$ cat config.mk
export PLATFORM = ihp-sg13g2
export DESIGN_NAME = tx_frame_sched
export DESIGN_NICKNAME = d
export VERILOG_FILES = /design/src/rtl/tx_frame_sched.sv
export SDC_FILE = /design/constraint.sdc
export NUM_CORES = 1
export LEC_CHECK = 0
export BUFFER_PORTS_ARGS = -buffer_cell sg13g2_buf_2
export CAP_MARGIN = 15
export CORE_MARGIN = 20
export CORE_UTILIZATION = 48
export DETAILED_ROUTE_END_ITERATION = 12
export PLACE_DENSITY = 0.95
export SLEW_MARGIN = 25
export SYNTH_ARGS = -nofsm -noshare
export SYNTH_HDL_FRONTEND = slang
export SYNTH_SLANG_ARGS = --single-unit
$ cat constraint.sdc
create_clock -name clk -period 2.1 [get_ports clk]
set_clock_uncertainty 0.05 [all_clocks]
set_input_delay 0.42 -clock clk [delete_from_list [all_inputs] [get_ports clk]]
set_output_delay 0.42 -clock clk [all_outputs]
set_load 0.03 [all_outputs]
$ cat src/rtl/tx_frame_sched.sv
// ============================================================================
// Module   : tx_frame_sched
// Purpose  : Round-robin frame scheduler for the tx_crc link word stream.
//            Several word sources share one transmit link. Between frames the
//            link carries idle commas. A granted frame is FRAME_LEN data words
//            (k=0), then one marker comma, then a zero CRC slot (k=0). tx_crc
//            overwrites that slot with the running CRC.
// Option   : `define TX_SCHED_PAD_INSERT_EN to force one pad word
//            (PAD_WORD, k=4'hF) every PAD_PERIOD output cycles in any state.
// Ports    : clk        - link word clock
//            rst        - synchronous active-high reset
//            req        - per-source frame request (level)
//            src_data   - packed source words, source i at [32*i+31:32*i]
//            src_valid  - per-source word available
//            src_ack    - combinational one-hot, granted word consumed
//            gnt        - registered one-hot grant, held DATA..CRC
//            dout/kout  - registered word and K flags to tx_crc
//            busy       - high while a frame is in DATA, MARK or CRC
//            frame_done - one-cycle pulse while the CRC slot is on dout
// Revision : 1.0 - initial release
// ============================================================================
`default_nettype none

module tx_frame_sched #(
  parameter int unsigned N_REQ      = 4,
  parameter int unsigned FRAME_LEN  = 8,
  parameter int unsigned MIN_GAP    = 3,
  parameter logic [31:0] COMMA_WORD = 32'h0000_00BC,
  parameter logic [31:0] PAD_WORD   = 32'h0000_F7F7,
  parameter int unsigned PAD_PERIOD = 256
) (
  input  logic                  clk,
  input  logic                  rst,
  input  logic [N_REQ-1:0]      req,
  input  logic [N_REQ*32-1:0]   src_data,
  input  logic [N_REQ-1:0]      src_valid,
  output logic [N_REQ-1:0]      src_ack,
  output logic [N_REQ-1:0]      gnt,
  output logic [31:0]           dout,
  output logic [3:0]            kout,
  output logic                  busy,
  output logic                  frame_done
);

  localparam int unsigned c_idx_w  = $clog2(N_REQ);
  localparam int unsigned c_word_w = $clog2(FRAME_LEN + 1);
  localparam int unsigned c_gap_w  = $clog2(MIN_GAP + 1);

  localparam logic [c_idx_w:0]    c_nreq      = (c_idx_w + 1)'(N_REQ);
  localparam logic [c_word_w-1:0] c_word_last = c_word_w'(FRAME_LEN - 1);
  localparam logic [c_gap_w-1:0]  c_gap_max   = c_gap_w'(MIN_GAP);
  // The comma emitted in the decision cycle itself counts toward the gap,
  // so the frame may be granted once MIN_GAP-1 commas are already out.
  localparam logic [c_gap_w-1:0]  c_gap_arm   = c_gap_w'(MIN_GAP - 1);

  typedef enum logic [1:0] {
    ST_IDLE = 2'd0,
    ST_DATA = 2'd1,
    ST_MARK = 2'd2,
    ST_CRC  = 2'd3
  } state_t;

  state_t              r_state;
  logic [N_REQ-1:0]    r_gnt;
  logic [c_idx_w-1:0]  r_rr;
  logic [c_word_w-1:0] r_word_cnt;
  logic [c_gap_w-1:0]  r_gap_cnt;
  logic [31:0]         r_dout;
  logic [3:0]          r_kout;
  logic                r_busy;
  logic                r_frame_done;

  logic                w_pad_force;
  logic [c_idx_w:0]    w_cand;
  logic [c_idx_w-1:0]  w_win_idx;
  logic                w_win_found;
  logic [c_idx_w:0]    w_rr_inc;
  logic [c_idx_w-1:0]  w_rr_next;
  logic [N_REQ-1:0]    w_win_onehot;
  logic [31:0]         w_src_word;
  logic                w_src_valid;
  logic                w_gap_ok;

`ifdef TX_SCHED_PAD_INSERT_EN
  localparam int unsigned          c_pad_w    = $clog2(PAD_PERIOD);
  localparam logic [c_pad_w-1:0]   c_pad_last = c_pad_w'(PAD_PERIOD - 1);

  logic [c_pad_w-1:0] r_pad_cnt;

  // Free-running over every output cycle; the last count is the pad slot.
  assign w_pad_force = (r_pad_cnt == c_pad_last);

  always_ff @(posedge clk) begin
    if (rst) begin
      r_pad_cnt <= '0;
    end else if (w_pad_force) begin
      r_pad_cnt <= '0;
    end else begin
      r_pad_cnt <= r_pad_cnt + c_pad_w'(1);
    end
  end
`else
  // PAD_PERIOD is always >= 4, so this folds to a constant 0.
  assign w_pad_force = (PAD_PERIOD == 0);
`endif

  // First requester at or after the round-robin pointer, wrapping.
  always_comb begin
    w_win_idx   = '0;
    w_win_found = 1'b0;
    w_cand      = '0;
    for (int k = 0; k < N_REQ; k++) begin
      w_cand = {1'b0, r_rr} + (c_idx_w + 1)'(k);
      if (w_cand >= c_nreq) begin
        w_cand = w_cand - c_nreq;
      end
      if (!w_win_found && req[w_cand[c_idx_w-1:0]]) begin
        w_win_found = 1'b1;
        w_win_idx   = w_cand[c_idx_w-1:0];
      end
    end
  end

  assign w_rr_inc     = {1'b0, w_win_idx} + (c_idx_w + 1)'(1);
  assign w_rr_next    = (w_rr_inc == c_nreq) ? '0 : w_rr_inc[c_idx_w-1:0];
  assign w_win_onehot = {{(N_REQ - 1){1'b0}}, 1'b1} << w_win_idx;
  assign w_gap_ok     = (r_gap_cnt >= c_gap_arm);

  // Grant is one-hot, so OR-ing the masked words selects the granted source.
  always_comb begin
    w_src_word = '0;
    for (int k = 0; k < N_REQ; k++) begin
      if (r_gnt[k]) begin
        w_src_word = w_src_word | src_data[32*k +: 32];
      end
    end
  end

  assign w_src_valid = |(src_valid & r_gnt);

  // A word is consumed only when it is actually placed on the link.
  assign src_ack = (!rst && (r_state == ST_DATA) && !w_pad_force)
                   ? (src_valid & r_gnt) : '0;

  always_ff @(posedge clk) begin
    if (rst) begin
      r_state      <= ST_IDLE;
      r_gnt        <= '0;
      r_rr         <= '0;
      r_word_cnt   <= '0;
      r_gap_cnt    <= '0;
      r_dout       <= COMMA_WORD;
      r_kout       <= 4'b0001;
      r_busy       <= 1'b0;
      r_frame_done <= 1'b0;
    end else begin
      r_frame_done <= 1'b0;
      if (w_pad_force) begin
        // Forced pad freezes every other piece of state for this cycle.
        r_dout <= PAD_WORD;
        r_kout <= 4'b1111;
      end else begin
        case (r_state)
          ST_IDLE: begin
            r_dout <= COMMA_WORD;
            r_kout <= 4'b0001;
            if (r_gap_cnt != c_gap_max) begin
              r_gap_cnt <= r_gap_cnt + c_gap_w'(1);
            end
            if (w_gap_ok && w_win_found) begin
              r_gnt   <= w_win_onehot;
              r_rr    <= w_rr_next;
              r_busy  <= 1'b1;
              r_state <= ST_DATA;
            end
          end
          ST_DATA: begin
            if (w_src_valid) begin
              r_dout     <= w_src_word;
              r_kout     <= 4'b0000;
              r_word_cnt <= r_word_cnt + c_word_w'(1);
              if (r_word_cnt == c_word_last) begin
                r_state <= ST_MARK;
              end
            end else begin
              r_dout <= PAD_WORD;
              r_kout <= 4'b1111;
            end
          end
          ST_MARK: begin
            r_dout  <= COMMA_WORD;
            r_kout  <= 4'b0001;
            r_state <= ST_CRC;
          end
          ST_CRC: begin
            // Zero CRC slot; tx_crc substitutes the CRC here.
            r_dout       <= 32'h0;
            r_kout       <= 4'b0000;
            r_frame_done <= 1'b1;
            r_gnt        <= '0;
            r_busy       <= 1'b0;
            r_word_cnt   <= '0;
            r_gap_cnt    <= '0;
            r_state      <= ST_IDLE;
          end
          default: begin
            r_state <= ST_IDLE;
          end
        endcase
      end
    end
  end

  assign gnt        = r_gnt;
  assign dout       = r_dout;
  assign kout       = r_kout;
  assign busy       = r_busy;
  assign frame_done = r_frame_done;

endmodule

`default_nettype wire
==> out/results.ini, run 1 <==
[status]
status = complete, no violations

[sta]
slew-limit-headroom_pct = 87.3
fmax_mhz = 658
drv_slew = 0
setup_viol = 0
tns_ns = 0
worst_slack_ns = 0.581
drv_fanout = 0
grt_setup_unrepaired = false
fin_crit_ns = 1.52
fin_crit_sh_pct = 72.3
hold_violations = 0
worst_pin_slew_ns = 0.319

[routing]
ant_nets = 0
routed_wl_mm = 14.8
vias = 3097
drt_iter0_markers = 222
wl_per_cell_um = 27.6
first_pass_iters = 4
drc = 0
vias_per_cell = 5.77

[synthesis]
netlist_area_um2 = 4760
yosysTopAreaCell = dfrbpq_1
synth_cell_type_count = 29
synth.area.top_cells = dfrbpq_1, a22oi_1, a21oi_1
synth-seq-cells = 50
synth_most_common_cell = a22oi_1
netlist_instances = 284
ys_seq_area_share_pct = 51.5
synth_warnings = 1
synth-main-ff-cell = dfrbpq_1
synth_top_area_share_pct = 51.5
synth_common_cells = a22oi_1, dfrbpq_1, a21oi_1
avgSynthCellArea_um2 = 16.8

[global_route]
grt_pass1_wl_mm = 21.2
grt_overflow = 0
grt_max_degree = 9
first_global_vias = 2869
grt.total_usage_pct = 10.0
antenna_found_initial = 0

[cts]
clock_latency_ns = 0.22
tritoncts = built
cts_resized = 0
cts_setup_buffers = 0
numCtsBuffers = 9
root_buffer = buf_4
cts_hold_buf = 0
htreeDepth = 3
clockBufferDepth = 2
cts_num_sinks = 50
worst_setup_hold_path_clk_slew_ns = 0.05

[final_layout]
fillers = 412
nets = 671
diodes = 0
drive_above_1_share_pct = 36.3
syn_to_final_growth_pct = 45.0

[worst_setup_path]
critPathCaptureType = output pin
cp.arrival_ns = 1.05
path_max_fanout = 8
critPathRequiredTime_ns = 1.63
crit_path_start_kind = flop
crit_type = reg -> out

[floorplan]
rows = 25
die_w_um = 140
dieArea_um2 = 19500
core_region_area_um2 = 9390
tap_cells = 0
die_h_um = 140
initial_utilization_pct = 50.7
pin_count = 184

[power_and_ir_drop]
ir_drop_mv = 2.75
cellPowerDensity_nw_per_um2 = 306
power_leakage_nw = 205
finalPower_w = 0.00211

[place]
portBuffers = 183
place_ws_ns = 0.589
hpwlAfterDp_mm = 13.1
place.gp.congestion = 0.612

[worst_hold_path]
hold_path_class = reg -> reg

[flow_run]
drv_cap = 0

-- through the flow --
stage	instance area [µm²]	utilization (%)	instances	hold slack (ns)
3_5_place_dp	6740	71.7	522	0.271
5_1_grt	6900	73.5	537	0.302
4_1_cts	6900	73.5	537	0.284
2_1_floorplan	5110	-	333	0.233
6_report	6900	73.5	537	0.283
3_3_place_gp	6740	71.7	522	0.252
-- layout by cell type, fill, tap and decap left out, types with 6 or more instances in the layout --
master    netlist  routed
buf_4           4       9
nand2_1        11      11
inv_1           9      15
nor2b_1         7       7
buf_2           2     183
a21oi_1        39      39
buf_1          18      33
o21ai_1        17      17
dfrbpq_1       50      50
nor2_1          9       9
a22oi_1        69      69
and2_1         11      11
tiehi           1      50
nor3_1          6       6
-- area by class of cell --
class	instances	area [µm²]	area share, %
Clock buffer	9	131	1.89
Clock inverter	6	32.7	0.473
Inverter	9	49.0	0.710
Multi-Input combinational cell	197	1980	28.6
Sequential cell	50	2450	35.5
Tie cell	50	363	5.26
Timing Repair Buffer	216	1900	27.5
-- final timing paths --
| check | slack (ns) | startpoint | depth (start not counted) | end |
|---|---|---|---|---|
| setup / recovery | 0.58 | r_state[0] | 4 | src_ack[0] |
| hold / removal | 0.28 | r_word_cnt[3] | 2 | r_word_cnt[3] |
| setup reg to reg | 0.65 | gnt[0] | 6 | dout[28] |
| hold reg to reg | 0.28 | r_word_cnt[3] | 2 | r_word_cnt[3] |
-- kinds of logic (layout without fill, tap and decap cells) --
logic type | Yosys count | after routing | share of synthesized area [%]
buffers and inverters | 36 | 240 | 6.87
and+or+nand+nor | 67 | 67 | 13.4
xor gates and xnor gates | 1 | 1 | 0.305
AOI/OAI and AO/OA | 127 | 127 | 27.0
other | 1 | 50 | 0.153
DFF | 50 | 50 | 51.5
muxes | 2 | 2 | 0.763
-- metal layers --
layer | up-vias | global-route usage (%) | routed length, µm
Metal1 | 1553 | - | -
Metal5 | - | 0 | 0
Metal2 | 1374 | 29.1 | 8220
Metal4 | 0 | 0.791 | 1160
Metal3 | 170 | 12.4 | 5460
-- registers in the layout, summed over array words and instances, names as in the netlist --
| name | cells |
|---|---|
| r_rr | 2 |
| dout | 32 |
| r_gap_cnt | 2 |
| r_word_cnt | 4 |
| frame_done | 1 |
| busy | 1 |
| r_state | 2 |
| kout | 2 |
| gnt | 4 |
-- critical path: stages (launching register included) --
cell	delay (ns)
dfrbpq_1	0.21
inv_1	0.11
nor2_2	0.18
and4_1	0.21
buf_2	0.12
-- power breakdown --
part           switching, W  internal (W)
sequential        0.0000223       0.00134
clock              0.000198      0.000166
combinational      0.000220      0.000166
total              0.000440       0.00167
(Power assumes the default switching activity.)
==> run 2: changes to the inputs <==
--- a/config.mk
+++ b/config.mk
@@ -8,9 +8,9 @@
 export BUFFER_PORTS_ARGS = -buffer_cell sg13g2_buf_2
 export CAP_MARGIN = 15
 export CORE_MARGIN = 20
-export CORE_UTILIZATION = 48
+export CORE_UTILIZATION = 45
 export DETAILED_ROUTE_END_ITERATION = 12
-export PLACE_DENSITY = 0.95
+export PLACE_DENSITY = 0.94
 export SLEW_MARGIN = 25
 export SYNTH_ARGS = -nofsm -noshare
 export SYNTH_HDL_FRONTEND = slang
==> constraint.sdc (replaced) <==
create_clock -name clk -period 1.4 [get_ports clk]
set_clock_uncertainty 0.05 [all_clocks]
set_input_delay 0.28 -clock clk [delete_from_list [all_inputs] [get_ports clk]]
set_output_delay 0.28 -clock clk [all_outputs]
set_load 0.03 [all_outputs]
==> run 2 against run 1 <==
Against the previous run: combinational power up 52%; global-route usage down 0.15 points; worst hold slack worse by 0.10 ns; total power up 51%; sequential share of layout area down 0.30 points; first-iteration DRC count down 1.4%; largest power group unchanged.
==> out/results.ini, run 2 (synthesized netlist as in run 1, its figures left out) <==
[global_route]
grt_use_metal3_pct = 12.4  ; about the same
busiest_layer = Metal2
antenna_found_initial = 0  ; unchanged
grt_use_metal2_pct = 28.7  ; -0.38 points
grt_use_metal4_pct = 0.395  ; -0.40 points
grt_pass1_wl_mm = 21.6  ; +2.2%
grt_max_degree = 9  ; unchanged
grt_overflow = 0  ; unchanged
first_global_vias = 2934  ; +2.3%
grt.total_usage_pct = 9.86  ; -0.15 points

[routing]
routed_wl_mm = 15.3  ; +3.2%
vias_per_cell = 5.72  ; -0.86%
vias = 3099  ; +0.065%
first_pass_iters = 5  ; +1
drt_iter0_markers = 219  ; -1.4%
wl_per_cell_um = 28.3  ; +2.2%
drc = 0  ; unchanged
ant_nets = 0  ; unchanged

[floorplan]
dieArea_um2 = 20400  ; +4.7%
die_w_um = 143  ; +2.3%
die_h_um = 143  ; +2.3%
initial_utilization_pct = 47.4  ; -3.3 points
pin_count = 184  ; unchanged
rows = 26  ; +4.0%
tap_cells = 0  ; unchanged
core_region_area_um2 = 10000  ; +7.0%

[final_layout]
final_common_cell = buf_2
diodes = 0  ; unchanged
multiInputGateArea_um2 = 1980  ; unchanged
syn_to_final_growth_pct = 46.2
nets = 676  ; +0.75%
largest_register_ffs = 32  ; unchanged
fillers = 492  ; +19%
final-seq-area_um2 = 2450  ; unchanged
final_cell_mix = buf_2, a22oi_1, dfrbpq_1, tiehi, a21oi_1
instances_no_fill = 542  ; +0.93%
drive_above_1_share_pct = 36.5  ; +0.22 points

[worst_setup_path]
cp_slowest_cell = dfrbpq_1
worst_path_largest_cell_delay_ns = 0.26  ; +0.05 ns
reg2regPathDepth = 6  ; unchanged
crit_type = reg -> out
ff2ff_setup_slack_ns = 0.17  ; -0.48 ns
path_max_fanout = 8  ; unchanged
cp.arrival_ns = 0.99  ; -0.06 ns
critPathRequiredTime_ns = 1.07  ; -0.56 ns
r2r_end = dout[13]
critPathCaptureType = output pin
reg2reg_from = gnt[0]
path_cells = nor2_2 -> and4_1 -> buf_4
crit_path_start_kind = flop

[cts]
numCtsBuffers = 9  ; unchanged
worst_setup_hold_path_clk_slew_ns = 0.05  ; about the same
tritoncts = built
clock_latency_ns = 0.22  ; about the same
htreeDepth = 3  ; unchanged
cts_num_sinks = 50  ; unchanged
clockBufferDepth = 2  ; unchanged
root_buffer = buf_4
cts_hold_buf = 0  ; unchanged

[sta]
fin_crit_ns = 1.32
fin_crit_sh_pct = 94.4
setup_viol = 0  ; unchanged
slew-limit-headroom_pct = 88.5  ; +1.2 points
drv_slew = 0  ; unchanged
hold_violations = 0  ; unchanged
drv_fanout = 0  ; unchanged
worst_pin_slew_ns = 0.289  ; -0.0308 ns
fmax_mhz = 756

[place]
hpwlAfterDp_mm = 13.2  ; +1.2%
place.gp.congestion = 0.511  ; -17%
dp.cells = 524  ; +0.38%
portBuffers = 183  ; unchanged

[flow_run]
drv_cap = 0  ; unchanged

[status]
status = complete, no violations

[power_and_ir_drop]
combPwrFrac_pct = 18.4  ; about the same
ir_drop_mv = 5.89  ; +110%
finalPower_w = 0.00319  ; +51%
power_leakage_nw = 235  ; +15%
seqPwrFrac_pct = 63.9  ; -0.5 points
intPower_w = 0.00251  ; +50%
p_sw_share_pct = 21.3  ; +0.43 points
cellPowerDensity_nw_per_um2 = 459  ; +50%
p_clk_share_pct = 17.6  ; +0.3 points
p_sw_w = 0.000679  ; +54%

[worst_hold_path]
holdPathStages = 2  ; unchanged
hold_path_end = r_rr[0]
hold_path_class = in -> reg
min_from = rst

==> run 2: how the worst max path moves through the flow <==
stage	from	end	slack, ns
floorplan	gnt[0]	src_ack[0]	0.1
global placement	req[3]	gnt[3]	0.24
detailed placement	req[3]	gnt[0]	0.14
CTS	r_state[1]	src_ack[0]	0.03
global route	r_state[1]	src_ack[1]	-0.0009
finish	r_state[1]	src_ack[0]	0.08
==> run 2: final cells by class <==
type / instances / area share, %
sequential: 50 / 35.2
multi-input combinational: 197 / 28.4
timing repair buffer: 221 / 28.1
inverter: 9 / 0.730
tie: 50 / 5.22
clock inverter: 6 / 0.469
clock buffer: 9 / 1.88
==> run 2: per-layer routing <==
metal / vias up / share of wire [%] / wire (µm)
Metal1: 1561 / - / -
Metal2: 1388 / 57 / 8760
Metal3: 146 / 37 / 5610
Metal4: 4 / 6.1 / 942
Metal5: - / 0.072 / 11
==> run 2: repair_timing <==
action / 4_1_cts / 5_1_grt
gates resized for setup: 0 / 5
setup endpoints to repair: 0 / 3
setup buffers: 0 / 3
==> run 2: critical path, delay by kind of cell, from the launching register on <==
family / cells / cell delay, ns
simple gates: 2 / 0.38
flops: 1 / 0.26
buf+inv: 1 / 0.12
==> run 2: through the flow <==
step	cell area [µm²]	hold WS (ns)	worst slack, ns	setup TNS, ns	util, %
finish	6960	0.180	0.0780	0	69.2
global route	6960	0.168	-0.000910	-0.000910	69.2
CTS	6920	0.168	0.0279	0	68.8
detailed placement	6750	0.257	0.139	0	67.2
global placement	6750	0.244	0.239	0	67.2
floorplan	5110	0.233	0.0987	0	-
==> run 2: power by group through the flow <==
stage                     logic (W)  clock network, W  registers (W)
after global placement     0.000550                 0        0.00206
after floorplan            0.000297                 0        0.00210
after CTS                  0.000572          0.000580        0.00204
after detailed placement   0.000570                 0        0.00207
final                      0.000588          0.000563        0.00204
after global routing       0.000638          0.000622        0.00204
==> run 3: changes to the inputs <==
--- a/config.mk
+++ b/config.mk
@@ -8,9 +8,10 @@
 export BUFFER_PORTS_ARGS = -buffer_cell sg13g2_buf_2
 export CAP_MARGIN = 15
 export CORE_MARGIN = 20
-export CORE_UTILIZATION = 45
+export CORE_UTILIZATION = 48
 export DETAILED_ROUTE_END_ITERATION = 12
-export PLACE_DENSITY = 0.94
+export GPL_ROUTABILITY_DRIVEN = 1
+export PLACE_DENSITY = 0.95
 export SLEW_MARGIN = 25
 export SYNTH_ARGS = -nofsm -noshare
 export SYNTH_HDL_FRONTEND = slang
==> constraint.sdc (replaced) <==
create_clock -name clk -period 1.6 [get_ports clk]
set_clock_uncertainty 0.05 [all_clocks]
set_input_delay 0.32 -clock clk [delete_from_list [all_inputs] [get_ports clk]]
set_output_delay 0.32 -clock clk [all_outputs]
set_load 0.03 [all_outputs]
==> run 3 against run 2 <==
Against the previous run: sequential power shrank 12%; clock power decreased by 13%; worst setup slack improved by 0.041 ns; first-iteration DRC count is 15% higher; highest routed layer unchanged.
==> out/results.ini, run 3 (synthesized netlist as in run 1, its figures left out) <==
[floorplan]
dieArea_um2 = 19500  ; -4.5%
die_h_um = 140  ; -2.3%
tap_cells = 0  ; unchanged
initial_utilization_pct = 50.7  ; +3.3 points
pin_count = 184  ; unchanged
rows = 25  ; -3.8%
die_w_um = 140  ; -2.3%
core_region_area_um2 = 9390  ; -6.6%

[cts]
root_buffer = buf_4
clock_latency_ns = 0.23  ; about the same
htreeDepth = 3  ; unchanged
tritoncts = built
clockBufferDepth = 2  ; unchanged
cts_setup_buffers = 0  ; unchanged
numCtsBuffers = 9  ; unchanged
cts_num_sinks = 50  ; unchanged
cts_resized = 0  ; unchanged
worst_setup_hold_path_clk_slew_ns = 0.05  ; about the same
cts_hold_buf = 0  ; unchanged

[global_route]
grt_max_degree = 9  ; unchanged
antenna_found_initial = 0  ; unchanged
grt_overflow = 0  ; unchanged
grt_pass1_wl_mm = 22.0  ; +2.0%
first_global_vias = 2932  ; -0.068%
grt.total_usage_pct = 10.3  ; +0.44 points

[power_and_ir_drop]
seqPwrFrac_pct = 64.2  ; +0.3 points
combPwrFrac_pct = 18.2  ; -0.2 points
p_sw_share_pct = 21.2  ; -0.061 points
intPower_w = 0.00219  ; -13%
p_sw_w = 0.000590  ; -13%
finalPower_w = 0.00278  ; -13%
ir_drop_mv = 4.56  ; -22%
power_leakage_nw = 203  ; -13%
p_clk_share_pct = 17.6  ; about the same
cellPowerDensity_nw_per_um2 = 404  ; -12%

[sta]
worst_slack_ns = 0.119  ; +0.0413 ns
fin_crit_ns = 1.48
worst_pin_slew_ns = 0.308  ; +0.0193 ns
slew-limit-headroom_pct = 87.7  ; -0.77 points
hold_violations = 0  ; unchanged
drv_slew = 0  ; unchanged
fmax_mhz = 675
holdWs_ns = 0.217  ; +0.0368 ns
grt_setup_unrepaired = false
fin_crit_sh_pct = 92.5
drv_fanout = 0  ; unchanged
tns_ns = 0  ; unchanged
setup_viol = 0  ; unchanged

[worst_setup_path]
crit_path_start_kind = flop
reg2regPathDepth = 5  ; -1
r2r_end = dout[30]
ff2ff_setup_slack_ns = 0.28  ; +0.11 ns
path_max_fanout = 8  ; unchanged
cp.arrival_ns = 1.11  ; +0.12 ns
reg2reg_from = gnt[1]
critPathCaptureType = output pin
critPathRequiredTime_ns = 1.23  ; +0.16 ns
crit_type = reg -> out

[final_layout]
diodes = 0  ; unchanged
nets = 668  ; -1.2%
design_area_um2 = 6880  ; -1.1%
fillers = 427  ; -13%
final_common_cell = buf_2
drive_above_1_share_pct = 36.5  ; about the same
largest_register_ffs = 32  ; unchanged
syn_to_final_growth_pct = 44.5
final_cell_mix = buf_2, a22oi_1, dfrbpq_1, tiehi, a21oi_1

[routing]
routed_wl_mm = 15.2  ; -0.78%
wl_per_cell_um = 28.5  ; +0.71%
drc = 0  ; unchanged
routed-wl-metal3_mm = 5.74  ; +2.3%
top_layer = Metal5
ant_nets = 0  ; unchanged
vias_per_cell = 5.79  ; +1.3%
wl_metal4_um = 741  ; -21%
wl_metal2_mm = 8.72  ; -0.49%
vias = 3093  ; -0.19%
first_pass_iters = 4  ; -1
drt_iter0_markers = 251  ; +15%

[place]
place.gp.congestion = 0.620  ; +22%
place_ws_ns = 0.254  ; +0.116 ns
hpwlAfterDp_mm = 13.1  ; -1.2%
portBuffers = 183  ; unchanged
placedInstanceArea_um2 = 6720  ; -0.56%

[worst_hold_path]
hold_path_end = frame_done
hold_path_class = in -> reg
min_from = rst
holdPathStages = 2  ; unchanged

[status]
status = complete, no violations

[flow_run]
drv_cap = 0  ; unchanged

-- run 3: final cells by class --
class,instances,area (µm²),share of cell area (%)
flip-flops and latches,50,2450,35.6
multi-input cells,197,1980,28.7
repair buffers,213,1880,27.3
tie cells,50,363,5.28
clock buffers,9,131,1.90
inverters,9,49.0,0.712
clock inverters,6,32.7,0.475
-- run 3: per-layer routing --
metal / up-vias / GRT usage [%]
Metal1: 1548 / -
Metal2: 1406 / 29.6
Metal3: 137 / 13.3
Metal4: 2 / 0.456
Metal5: - / 0
-- run 3: how the worst max path moves through the flow --
stage | start | endpoint | cells after the start
floorplan | gnt[0] | src_ack[0] | 4
global placement | src_valid[1] | dout[26] | 6
detailed placement | src_valid[1] | dout[30] | 6
CTS | gnt[0] | src_ack[0] | 4
global route | gnt[0] | src_ack[0] | 4
finish | gnt[0] | src_ack[0] | 4
-- run 3: power groups by stage --
stage | Clock [W] | Combinational (W) | Sequential [W]
6_report | 0.000489 | 0.000506 | 0.00179
5_1_grt | 0.000535 | 0.000550 | 0.00179
4_1_cts | 0.000500 | 0.000500 | 0.00179
3_5_place_dp | 0 | 0.000496 | 0.00181
3_3_place_gp | 0 | 0.000477 | 0.00181
2_1_floorplan | 0 | 0.000260 | 0.00184
-- run 3: stage by stage --
stage | utilization (%) | cells
3_3_place_gp | 71.5 | 519
6_report | 73.3 | 534
2_1_floorplan | - | 333
3_5_place_dp | 71.5 | 519
4_1_cts | 73.3 | 534
5_1_grt | 73.3 | 534
-- run 3: critical path, stage by stage (launching register included) --
cell and delay, ns:
dfrbpq_1 0.22, buf_1 0.16, buf_1 0.20, and4_1 0.18, buf_2 0.12
